[src/rtl/mux6_bus_arbiter.sv]
// mux6_bus_arbiter: arbiter for the six-input 16-bit shared-bus mux; drives the mux select.
// Define ARB_ROUND_ROBIN_EN for pointer-based round-robin, otherwise fixed priority (lowest index wins).
`default_nettype none

module mux6_bus_arbiter #(
  parameter int unsigned MAX_HOLD = 8
) (
  input  logic       clk_i,
  input  logic       rst_n_i,
  input  logic [5:0] req_i,
  output logic [5:0] gnt_o,
  output logic [2:0] s_o,
  output logic       bus_valid_o
);

  localparam logic [1:0] ST_IDLE  = 2'd0;
  localparam logic [1:0] ST_GRANT = 2'd1;
  localparam logic [1:0] ST_GAP   = 2'd2;
  localparam logic [3:0] HOLD_MAX = 4'(MAX_HOLD);

  logic [1:0] state_q, state_d;
  logic [5:0] gnt_q, gnt_d;
  logic [2:0] s_q, s_d;
  logic [3:0] cnt_q, cnt_d;
  logic [2:0] ptr;
  logic       win_found;
  logic [2:0] win_idx;
  logic       hold_ok;

  // Owner keeps the bus only while it still requests and has hold budget left.
  assign hold_ok = req_i[s_q] && (cnt_q < HOLD_MAX);

`ifdef ARB_ROUND_ROBIN_EN
  logic [2:0] ptr_q, ptr_d;

  always_comb begin
    ptr_d = ptr_q;
    if (state_q == ST_GRANT && !hold_ok) begin
      ptr_d = (s_q == 3'd5) ? 3'd0 : s_q + 3'd1;
    end
  end

  always_ff @(posedge clk_i or negedge rst_n_i) begin
    if (!rst_n_i) begin
      ptr_q <= 3'd0;
    end else begin
      ptr_q <= ptr_d;
    end
  end

  assign ptr = ptr_q;
`else
  assign ptr = 3'd0;
`endif

  // Search upward from the pointer, wrapping 5 -> 0.
  always_comb begin
    logic [3:0] cand;
    cand      = 4'd0;
    win_found = 1'b0;
    win_idx   = 3'd0;
    for (int i = 0; i < 6; i++) begin
      cand = {1'b0, ptr} + 4'(i);
      if (cand >= 4'd6) begin
        cand = cand - 4'd6;
      end
      if (!win_found && req_i[cand[2:0]]) begin
        win_found = 1'b1;
        win_idx   = cand[2:0];
      end
    end
  end

  always_comb begin
    state_d = state_q;
    gnt_d   = gnt_q;
    s_d     = s_q;
    cnt_d   = cnt_q;
    case (state_q)
      ST_IDLE, ST_GAP: begin
        if (win_found) begin
          state_d = ST_GRANT;
          gnt_d   = 6'b000001 << win_idx;
          s_d     = win_idx;
          cnt_d   = 4'd1;
        end else begin
          state_d = ST_IDLE;
          gnt_d   = 6'b000000;
        end
      end
      ST_GRANT: begin
        if (hold_ok) begin
          cnt_d = (cnt_q == 4'hF) ? cnt_q : cnt_q + 4'd1;
        end else begin
          state_d = ST_GAP;
          gnt_d   = 6'b000000;
        end
      end
      default: begin
        state_d = ST_IDLE;
        gnt_d   = 6'b000000;
      end
    endcase
  end

  always_ff @(posedge clk_i or negedge rst_n_i) begin
    if (!rst_n_i) begin
      state_q <= ST_IDLE;
      gnt_q   <= 6'b000000;
      s_q     <= 3'd0;
      cnt_q   <= 4'd0;
    end else begin
      state_q <= state_d;
      gnt_q   <= gnt_d;
      s_q     <= s_d;
      cnt_q   <= cnt_d;
    end
  end

  assign gnt_o       = gnt_q;
  assign s_o         = s_q;
  assign bus_valid_o = |gnt_q;

endmodule

`default_nettype wire
[config.mk]
export PLATFORM = asap7
export DESIGN_NAME = mux6_bus_arbiter
export DESIGN_NICKNAME = d
export VERILOG_FILES = /design/src/rtl/mux6_bus_arbiter.sv
export SDC_FILE = /design/constraint.sdc
export NUM_CORES = 1
export LEC_CHECK = 0
export BUFFER_PORTS_ARGS = -buffer_cell BUFx2_ASAP7_75t_R
export CAP_MARGIN = 0
export CELL_PAD_IN_SITES_DETAIL_PLACEMENT = 1
export CELL_PAD_IN_SITES_GLOBAL_PLACEMENT = 2
export CORE_ASPECT_RATIO = 0.9
export CORE_MARGIN = 3
export CORE_UTILIZATION = 37
export CORNER = TC
export CTS_BUF_LIST = BUFx8_ASAP7_75t_R
export DETAILED_ROUTE_END_ITERATION = 10
export GPL_ROUTABILITY_DRIVEN = 0
export PLACE_DENSITY_LB_ADDON = 0.1
export SLEW_MARGIN = 20
export SYNTH_ARGS = -nofsm -noshare
export SYNTH_HDL_FRONTEND = slang
export SYNTH_SLANG_ARGS = --single-unit
export TNS_END_PERCENT = 50
[constraint.sdc]
# times in ps, capacitances in fF
create_clock -name clk_i -period 320 [get_ports clk_i]
set_input_delay 16 -clock clk_i [delete_from_list [all_inputs] [get_ports clk_i]]
set_output_delay 16 -clock clk_i [all_outputs]
set_load 0.5 [all_outputs]
==> flow_summary.json, run 1 <==
{
  "outcome": "completed",
  "rsz0062_at_grt": "false",
  "power_frac_seq_pct": 31.0,
  "yosysTopAreaCellShare_pct": 48.0,
  "grt_pass1_vias": 886,
  "wl_per_cell_um": 1.87,
  "drt_iter0_markers": 19,
  "min_path_cells": 2,
  "die_x_um": 12.0,
  "drive_above_1_share_pct": 34.7,
  "ios": 18,
  "critPathLaunchType": "flop",
  "grt_max_degree": 16,
  "synth_flop_cell": "DFFASRHQNx1",
  "clock.fmax_mhz": 4000,
  "grt-ovfl-total": 0,
  "port_buffers": 17,
  "ys_seq_area_share_pct": 48.0,
  "crit_arrival_ps": 277,
  "yosysMostFrequentCell": "INVx1",
  "root_buffer": "BUFx8",
  "cts_buffers": 3,
  "endpoint_kind": "flop",
  "final.min_clock_period_ps": 250,
  "fin_setup_tns_ps": 0,
  "drc_errors": 0,
  "initial_utilization_pct": 41.4,
  "hold_violations": 0,
  "ir_drop_mv": 7.56,
  "synth_common_cells": "INVx1, DFFASRHQNx1, AO21x1",
  "synth.distinct_cells": 23,
  "place_inst": 154,
  "postRouteAntennaNets": 0,
  "htree_levels": 1,
  "cp_max_fo": 7,
  "yosysTopAreaCell": "DFFASRHQNx1",
  "clock_sinks": 15,
  "netSwitchingFraction_pct": 37.5,
  "fin_area_um2": 15.5,
  "syn2layout_area_growth_pct": 30.7,
  "grt_pass1_wl_um": 461,
  "via_count": 915,
  "synthTopCellsByArea": "DFFASRHQNx1, AO21x1, INVx1, AND2x2, AO32x1",
  "synthArstFlopShare_pct": 100,
  "fill_cells": 207,
  "synthesis.area_um2": 11.8,
  "ys_warn_count": 1,
  "place_area_um2": 14.8,
  "setup_slack_ps": 69.9,
  "row_count": 18,
  "synth-seq-cells": 15,
  "viasPerCell": 5.72,
  "internal_power_mw": 0.154,
  "cp.required_ps": 347,
  "cts_tree": "done",
  "multi_input_area_um2": 5.12,
  "fin_nets": 133,
  "worstSetupPathType": "reg -> reg",
  "dp_worst_setup_slack_ps": 72.7,
  "r2r_cells": 5,
  "antenna_cells": 0,
  "firstDrtPassIters": 3,
  "clk_pin_slew_worst_paths_ps": 13,
  "routed_wl_um": 299,
  "combPwrFrac_pct": 48.4,
  "dp_hpwl_um": 248,
  "p_sw_mw": 0.0927,
  "hold_class": "in -> reg",
  "die_y_um": 11.4,
  "power_frac_clock_pct": 20.6,
  "grt_util_all_layers_pct": 2.74,
  "stdcell_count": 160,
  "syn_area_per_cell_um2": 0.136,
  "die_area_um2": 136,
  "fin_crit_sh_pct": 78.2,
  "fin_hold_ws_ps": 1.65,
  "ctsLongestPathBuffers": 2,
  "finalSetupViolations": 0,
  "cts-resized-gates": 0,
  "syn_inst": 87,
  "skew_ps": 1.13,
  "power_leakage_nw": 10.4,
  "slew_headroom_pct": 79.8,
  "tightest_slew_ps": 64.6,
  "coreArea_um2": 28.6,
  "p_per_area_nw_per_um2": 16000,
  "regArea_um2": 5.69,
  "drv_slew": 0,
  "clkLatencyLatePin_ps": 43,
  "drv_cap": 0
}
## logic make-up after synthesis
group                  Yosys count  synth area share (%)
buffers and inverters           21                  8.37
AOI/OAI and AO/OA               24                  22.3
and+or+nand+nor                 26                  20.9
other                            1                 0.369
DFF                             15                  48.0
## power groups by stage
stage | clock network [mW] | logic, mW | registers (mW)
after detailed placement | 0 | 0.120 | 0.0776
after global placement | 0 | 0.118 | 0.0771
after floorplan | 0 | 0.0910 | 0.0772
after global routing | 0.0538 | 0.126 | 0.0779
final | 0.0510 | 0.120 | 0.0766
after CTS | 0.0514 | 0.121 | 0.0766
## layout by cell type (no fill, tap or decap), types with 2 or more instances in the layout
cell	synthesis	layout
AND2x2	8	8
AND3x1	4	4
AND4x1	4	4
AO21x1	9	9
AO32x1	5	5
BUFx2	1	19
BUFx8	0	3
DFFASRHQNx1	15	15
INVx1	17	18
INVx2	3	3
NAND2x1	3	3
OA21x2	4	4
OR3x1	2	2
OR4x1	2	2
TIEHIx1	1	15
## final timing paths
check / from / slack [ps] / to
max: s_o[0]$_DFFE_PN0P_ / 70 / cnt_q[0]$_DFFE_PN0P_
min: req_i[0] / 2 / gnt_o[0]$_DFFE_PN0P_
max reg2reg: s_o[0]$_DFFE_PN0P_ / 70 / cnt_q[0]$_DFFE_PN0P_
min reg2reg: gnt_o[1]$_DFFE_PN0P_ / 75 / gnt_o[1]$_DFFE_PN0P_
max in group asynchronous: rst_n_i / 295 / gnt_o[5]$_DFFE_PN0P_
min in group asynchronous: rst_n_i / 8 / gnt_o[2]$_DFFE_PN0P_
## cell type report
cell class	instances	share of cell area, %
repair buffers	20	9.52
clock buffers	3	3.39
well taps	36	6.79
inverters	20	5.94
tie cells	15	4.24
multi-input cells	50	33.1
flip-flops and latches	15	36.8
clock inverters	1	0.283
## what timing repair did
item,4_1_cts,5_1_grt
endpoints found under the hold margin,15,0
setup buffers,0,0
hold buffers,2,0
## sequential cells by signal (all words and copies together), names as in the netlist
register / cells
state_q: 2
cnt_q: 4
gnt_o: 6
s_o: 3
## layer usage
| metal | wire [um] | global-route usage [%] |
|---|---|---|
| M2 | 120 | 6.07 |
| M3 | 137 | 4.82 |
| M4 | 24 | 1.38 |
| M5 | 16 | 1.19 |
| M6 | 0 | 0 |
| M7 | 0 | 0 |
## critical path, cell delays in order, from the launching register on
cell and delay, ps:
DFFASRHQNx1 70, AND2x2 30, AO21x1 21, AO222x2 56, NAND2x2 29, OA21x2 27
## metrics by stage
step	utilization, %	power (mW)
final	54.1	0.247
after detailed placement	51.6	0.198
after global placement	51.6	0.195
after CTS	54.1	0.249
after floorplan	-	0.168
after global routing	54.1	0.258
Note: power is estimated with default switching activity, not from simulation.
==> run 2: changes to the inputs <==
ABC_AREA = 1   (was unset)
CORE_UTILIZATION = 38   (was 37)
clock period = 260 ps   (was 320 ps; I/O delays follow)
==> run 2 against run 1 <==
  * First-iteration DRC count is 37% higher
  * Highest routed layer unchanged
  * Setup slack worse by 58 ps
  * Largest power group unchanged
  * Cell count is 22% higher
  * Power is 70% higher
  * Critical path depth is 3 higher
  * Clock skew is 0.60 ps higher
  * Sequential power is 38% higher
  * Via count is 18% higher
  * Register-to-register slack worse by 58 ps
  * Fmax is 0.77% higher
==> flow_summary.json, run 2 <==
{
  "cts-resized-gates": 0,
  "grt_busiest_layer": "M2",
  "skew_ps": 1.73,
  "combPwrFrac_pct": 59.7,
  "cp_cell_sequence": "BUFx6f -> INVx8 -> NOR2x1 -> NOR2x1 -> OAI21x1 -> AOI21x1 -> NOR2x1 -> OAI21x1",
  "cp.required_ps": 286,
  "cts_setup_buffers": 0,
  "tightest_slew_ps": 89.4,
  "ys_warn_count": 1,
  "drv_cap": 0,
  "ir_drop_mv": 5.14,
  "routed_wl_um": 326,
  "synth_common_cells": "INVx1, NOR2x1, DFFASRHQNx1",
  "p_per_area_nw_per_um2": 22300,
  "grt_max_degree": 16,
  "drc_errors": 0,
  "wl_per_cell_um": 1.67,
  "hold_violations": 0,
  "postRouteAntennaNets": 0,
  "fin_crit_sh_pct": 95.5,
  "syn2layout_area_growth_pct": 27.0,
  "finalSetupViolations": 0,
  "cts_tree": "done",
  "m3_usage_pct": 5.50,
  "die_x_um": 12.6,
  "final_cell_mix": "INVx1, BUFx2, NOR2x1",
  "initial_utilization_pct": 40.0,
  "setup_slack_ps": 11.8,
  "rr_startpoint": "s_o[0]$_DFFE_PN0P_",
  "grt_pass1_wl_um": 516,
  "grt-ovfl-total": 0,
  "startpoint": "s_o[0]$_DFFE_PN0P_",
  "drv_slew": 0,
  "rsz0062_at_grt": "false",
  "cts_buffers": 3,
  "htree_levels": 1,
  "ctsLongestPathBuffers": 2,
  "synthTopCellsByArea": "DFFASRHQNx1, NOR2x1, OAI21x1, INVx1, AO21x1",
  "outcome": "completed",
  "synth_comb_area_leader": "simple AND/OR/NAND/NOR gates",
  "synth_flop_cell": "DFFASRHQNx1",
  "grt_pass1_vias": 1052,
  "synth_simple_gate_area_share_pct": 28.7,
  "fin_util_pct": 50.8,
  "clkLatencyLatePin_ps": 44,
  "drt_iter0_markers": 26,
  "crit_family": "compound AO/OA/AOI/OAI gates",
  "cp_max_fo": 9,
  "root_buffer": "BUFx8",
  "endpoint_kind": "flop",
  "yosysTopAreaCell": "DFFASRHQNx1",
  "crit_arrival_ps": 274,
  "coreArea_um2": 37.0,
  "slew_headroom_pct": 72.1,
  "ios": 18,
  "synthesis.area_um2": 14.8,
  "crit_buf_inv": 2,
  "die_area_um2": 150,
  "synth-xor-area-share_pct": 0,
  "worstHoldStart": "req_i[0]",
  "cpPeakStageDelay_ps": 59,
  "firstDrtPassIters": 2,
  "final.min_clock_period_ps": 248,
  "power_frac_seq_pct": 25.1,
  "clock_sinks": 15,
  "cp_slowest_cell": "DFFASRHQNx1",
  "power.total_mw": 0.421,
  "netSwitchingFraction_pct": 45.7,
  "power_leakage_nw": 12.7,
  "hold_class": "in -> reg",
  "syn_area_per_cell_um2": 0.131,
  "yosysMostFrequentCell": "INVx1",
  "row_count": 21,
  "synth.distinct_cells": 28,
  "grt_use_m2_pct": 5.60,
  "synth-adder-area-share_pct": 0,
  "drive_above_1_share_pct": 28.1,
  "power_frac_clock_pct": 15.2,
  "dp_worst_setup_slack_ps": 7.44,
  "yosysTopAreaCellShare_pct": 38.3,
  "syn_inst": 113,
  "clk_pin_slew_worst_paths_ps": 14,
  "fin_setup_tns_ps": 0,
  "port_buffers": 17,
  "dp_hpwl_um": 278,
  "synth-seq-cells": 15,
  "holdBufCountCts": 2,
  "fin_nets": 162,
  "viasPerCell": 5.52,
  "worstSetupPathType": "reg -> reg",
  "p_sw_mw": 0.192,
  "synth_compound_area_share_pct": 21.8,
  "synthArstFlopShare_pct": 100,
  "die_y_um": 11.9,
  "use_m4_pct": 0.883,
  "antenna_cells": 0,
  "clock.fmax_mhz": 4030,
  "crit_top_cell": "NOR2x1",
  "ys_seq_area_share_pct": 38.3,
  "via_count": 1076,
  "fin_hold_ws_ps": 3.74,
  "grt_util_all_layers_pct": 2.71,
  "internal_power_mw": 0.228,
  "critPathLaunchType": "flop",
  "largest_reg_flops": 6
}
[run 2: cell types whose count changed in the layout (fill, tap and decap cells not counted), moves of 3 or more]
| cell | change |
|---|---|
| NOR2x1 | +16 |
| NOR3x1 | +4 |
| AOI21x1 | +6 |
| AND4x1 | -3 |
| AND2x2 | -5 |
| AO32x1 | -5 |
| OAI21x1 | +9 |
| BUFx3 | +4 |
[run 2: power groups by stage]
stage                     clock network (mW)  logic (mW)  registers (mW)
after floorplan                            0       0.213           0.101
after global placement                     0       0.252           0.107
after detailed placement                   0       0.254           0.107
after CTS                             0.0648       0.255           0.106
after global routing                  0.0673       0.266           0.107
final                                 0.0637       0.251           0.106
[run 2: kinds of logic (layout without fill, tap and decap cells)]
| group | count (synthesis) | in the layout |
|---|---|---|
| compound gates | 29 | 29 |
| buf+inv | 26 | 52 |
| flops | 15 | 15 |
| other cells | 1 | 15 |
| simple gates | 42 | 42 |
[run 2: per-stage QoR]
| step | area, um^2 | std cells |
|---|---|---|
| after global routing | 18.8 | 195 |
| final | 18.8 | 195 |
| after detailed placement | 18.1 | 189 |
| after floorplan | 15.4 | 127 |
| after CTS | 18.8 | 195 |
| after global placement | 18.1 | 189 |
[run 2: layout make-up]
| cell class | instances | area (um^2) |
|---|---|---|
| fillers | 287 | 18.2 |
| multi-input cells | 71 | 7.49 |
| flip-flops and latches | 15 | 5.69 |
| repair buffers | 25 | 1.97 |
| inverters | 23 | 1.22 |
| well taps | 42 | 1.22 |
| tie cells | 15 | 0.656 |
| clock buffers | 3 | 0.525 |
| clock inverters | 1 | 0.0583 |
[run 2: path summary, 6_finish.rpt]
path,depth (start not counted),slack (ps),to
max,8,12,cnt_q[3]$_DFFE_PN0P_
min,3,4,gnt_o[0]$_DFFE_PN0P_
max reg2reg,8,12,cnt_q[3]$_DFFE_PN0P_
min reg2reg,1,57,gnt_o[5]$_DFFE_PN0P_
max in group asynchronous,3,236,s_o[2]$_DFFE_PN0P_
min in group asynchronous,3,5,gnt_o[3]$_DFFE_PN0P_
[run 2: worst register-to-register path, stage by stage, from the launching register on]
cell and delay, ps:
DFFASRHQNx1 59, BUFx6f 28, INVx8 15, NOR2x1 12, NOR2x1 14, OAI21x1 11, AOI21x1 45, NOR2x1 30
OAI21x1 16
[run 2: per-layer routing]
layer  wire, um  vias to the layer above
M7            0                        -
M6            0                        0
M5           18                        0
M4           18                       16
M3          156                       42
M2          134                      594
M1            -                      424
==> run 3: changes to the inputs <==
CORE_UTILIZATION = 34   (was 38)
REMOVE_ABC_BUFFERS = 1   (was unset)
clock period = 204 ps   (was 260 ps; I/O delays follow)
==> run 3 against run 2 <==
  * The flow now finishes with violations (setup timing)
  * Cell count up 12%
  * Combinational power up 66%
  * Global-route usage up 0.14 points
  * Sequential cell count unchanged
  * Count of clock-buffer cells in the layout unchanged
  * Sequential power up 28%
  * Largest power group unchanged
==> flow_summary.json, run 3 (synthesized netlist as in run 2, its figures left out) <==
{
  "outcome": "finished, violations left",
  "violations": "setup timing",
  "endpoint_kind": "flop",
  "grt_busiest_layer": "M2",
  "power.total_mw": 0.634,
  "postRouteAntennaNets": 0,
  "grt-ovfl-total": 0,
  "worstSetupPathType": "reg -> reg",
  "grt_util_all_layers_pct": 2.85,
  "die_area_um2": 159,
  "finalSetupViolations": 16,
  "drt_iter0_markers": 7,
  "largest_reg_flops": 6,
  "power_leakage_nw": 16.2,
  "routed_wl_um": 358,
  "p_per_area_nw_per_um2": 29900,
  "clkLatencyLatePin_ps": 45,
  "hold_class": "in -> async",
  "crit_arrival_ps": 266,
  "rsz0062_at_grt": "true",
  "firstDrtPassIters": 2,
  "cp_max_fo": 8,
  "slew_headroom_pct": 79.1,
  "cpPeakStageDelay_ps": 59,
  "root_buffer": "BUFx8",
  "fin_hold_ws_ps": 1.57,
  "cp_slowest_cell": "DFFASRHQNx1",
  "antenna_cells": 0,
  "drv_cap": 0,
  "setup_slack_ps": -34.2,
  "row_count": 22,
  "fin_setup_tns_ps": -377,
  "clock.fmax_mhz": 4200,
  "die_x_um": 13.0,
  "tightest_slew_ps": 66.9,
  "clock_sinks": 15,
  "final_cell_mix": "BUFx3, INVx1, BUFx2",
  "drive_above_1_share_pct": 36.8,
  "grt_max_degree": 16,
  "m3_usage_pct": 5.26,
  "initial_utilization_pct": 36.1,
  "cts_tree": "done",
  "htree_levels": 1,
  "port_buffers": 17,
  "skew_ps": 2.12,
  "fin_nets": 183,
  "hold_violations": 0,
  "grt_use_m2_pct": 6.19,
  "ir_drop_mv": 7.84,
  "stdcell_count": 218,
  "final.min_clock_period_ps": 238,
  "cts_buffers": 3,
  "syn2layout_area_growth_pct": 43.0,
  "place_inst": 209,
  "coreArea_um2": 41.1,
  "drv_slew": 0,
  "dp_hpwl_um": 305,
  "cp.required_ps": 232,
  "clk_pin_slew_worst_paths_ps": 15,
  "viasPerCell": 5.22,
  "critPathLaunchType": "flop",
  "fin_util_pct": 51.6,
  "fin_crit_sh_pct": 117,
  "ios": 18,
  "cp_cell_sequence": "BUFx6f -> INVx8 -> NOR2x2 -> NOR2x1 -> OAI21x1 -> AOI21x1 -> BUFx3 -> AO21x1",
  "grt_pass1_vias": 1164,
  "grt_pass1_wl_um": 581,
  "layout_commonest_cell": "BUFx3",
  "use_m4_pct": 1.41,
  "wl_per_cell_um": 1.64,
  "via_count": 1137,
  "drc_errors": 0,
  "die_y_um": 12.3,
  "ctsLongestPathBuffers": 2
}
## run 3: changes by cell type in the layout (fill, tap and decap cells not counted), sizes merged
cell,delta
BUF,+21
## run 3: area by class of cell
class	instances	area [um^2]
inverter	23	1.22
multi-input combinational	71	7.61
fill	327	19.9
tie	15	0.656
sequential	15	5.69
timing repair buffer	46	4.17
tap	44	1.28
clock buffer	3	0.525
clock inverter	1	0.0437
## run 3: through the flow
stage               instance area [um^2]  worst slack (ps)
global route                        21.2             -42.6
detailed placement                  20.1             -38.9
global placement                    20.1             -31.5
CTS                                 21.1             -35.6
floorplan                           15.1             -64.2
finish                              21.2             -34.2
## run 3: routing by layer
layer	part of all wire (%)	wire length, um
M7	0	0
M6	0	0
M5	4.7	17
M4	8.1	29
M3	45	161
M2	41	148
## run 3: worst paths after layout
path,end,startpoint,slack [ps],depth (start not counted)
max,gnt_o[1]$_DFFE_PN0P_,s_o[0]$_DFFE_PN0P_,-34,8
max in group asynchronous,s_o[1]$_DFFE_PN0P_,rst_n_i,184,3
min in group clk_i,gnt_o[5]$_DFFE_PN0P_,req_i[4],3,3
min,cnt_q[2]$_DFFE_PN0P_,rst_n_i,2,3
max reg2reg,gnt_o[1]$_DFFE_PN0P_,s_o[0]$_DFFE_PN0P_,-34,8
min reg2reg,gnt_o[0]$_DFFE_PN0P_,gnt_o[0]$_DFFE_PN0P_,57,1
## run 3: timing repair
item | CTS | global route
endpoints found under the setup margin | 16 | 16
pin swaps | 7 | 2
setup buffers | 2 | 1
hold buffers | 2 | 0
hold endpoints to repair | 15 | 0
resized for setup | 1 | 1
## run 3: worst max-delay path: cells and delay by family, from the launching register on
kind	cells	cell delay, ps
AO/OA/AOI/OAI	3	65
buffers and inverters	3	71
flip-flops	1	59
AND/OR/NAND/NOR	2	24
## run 3: power breakdown
part           switching (mW)  leakage (nW)  internal [mW]  total (mW)
clock network          0.0303         0.742         0.0508      0.0811
logic                   0.215          13.0          0.202       0.417
registers              0.0217          2.41          0.114       0.136
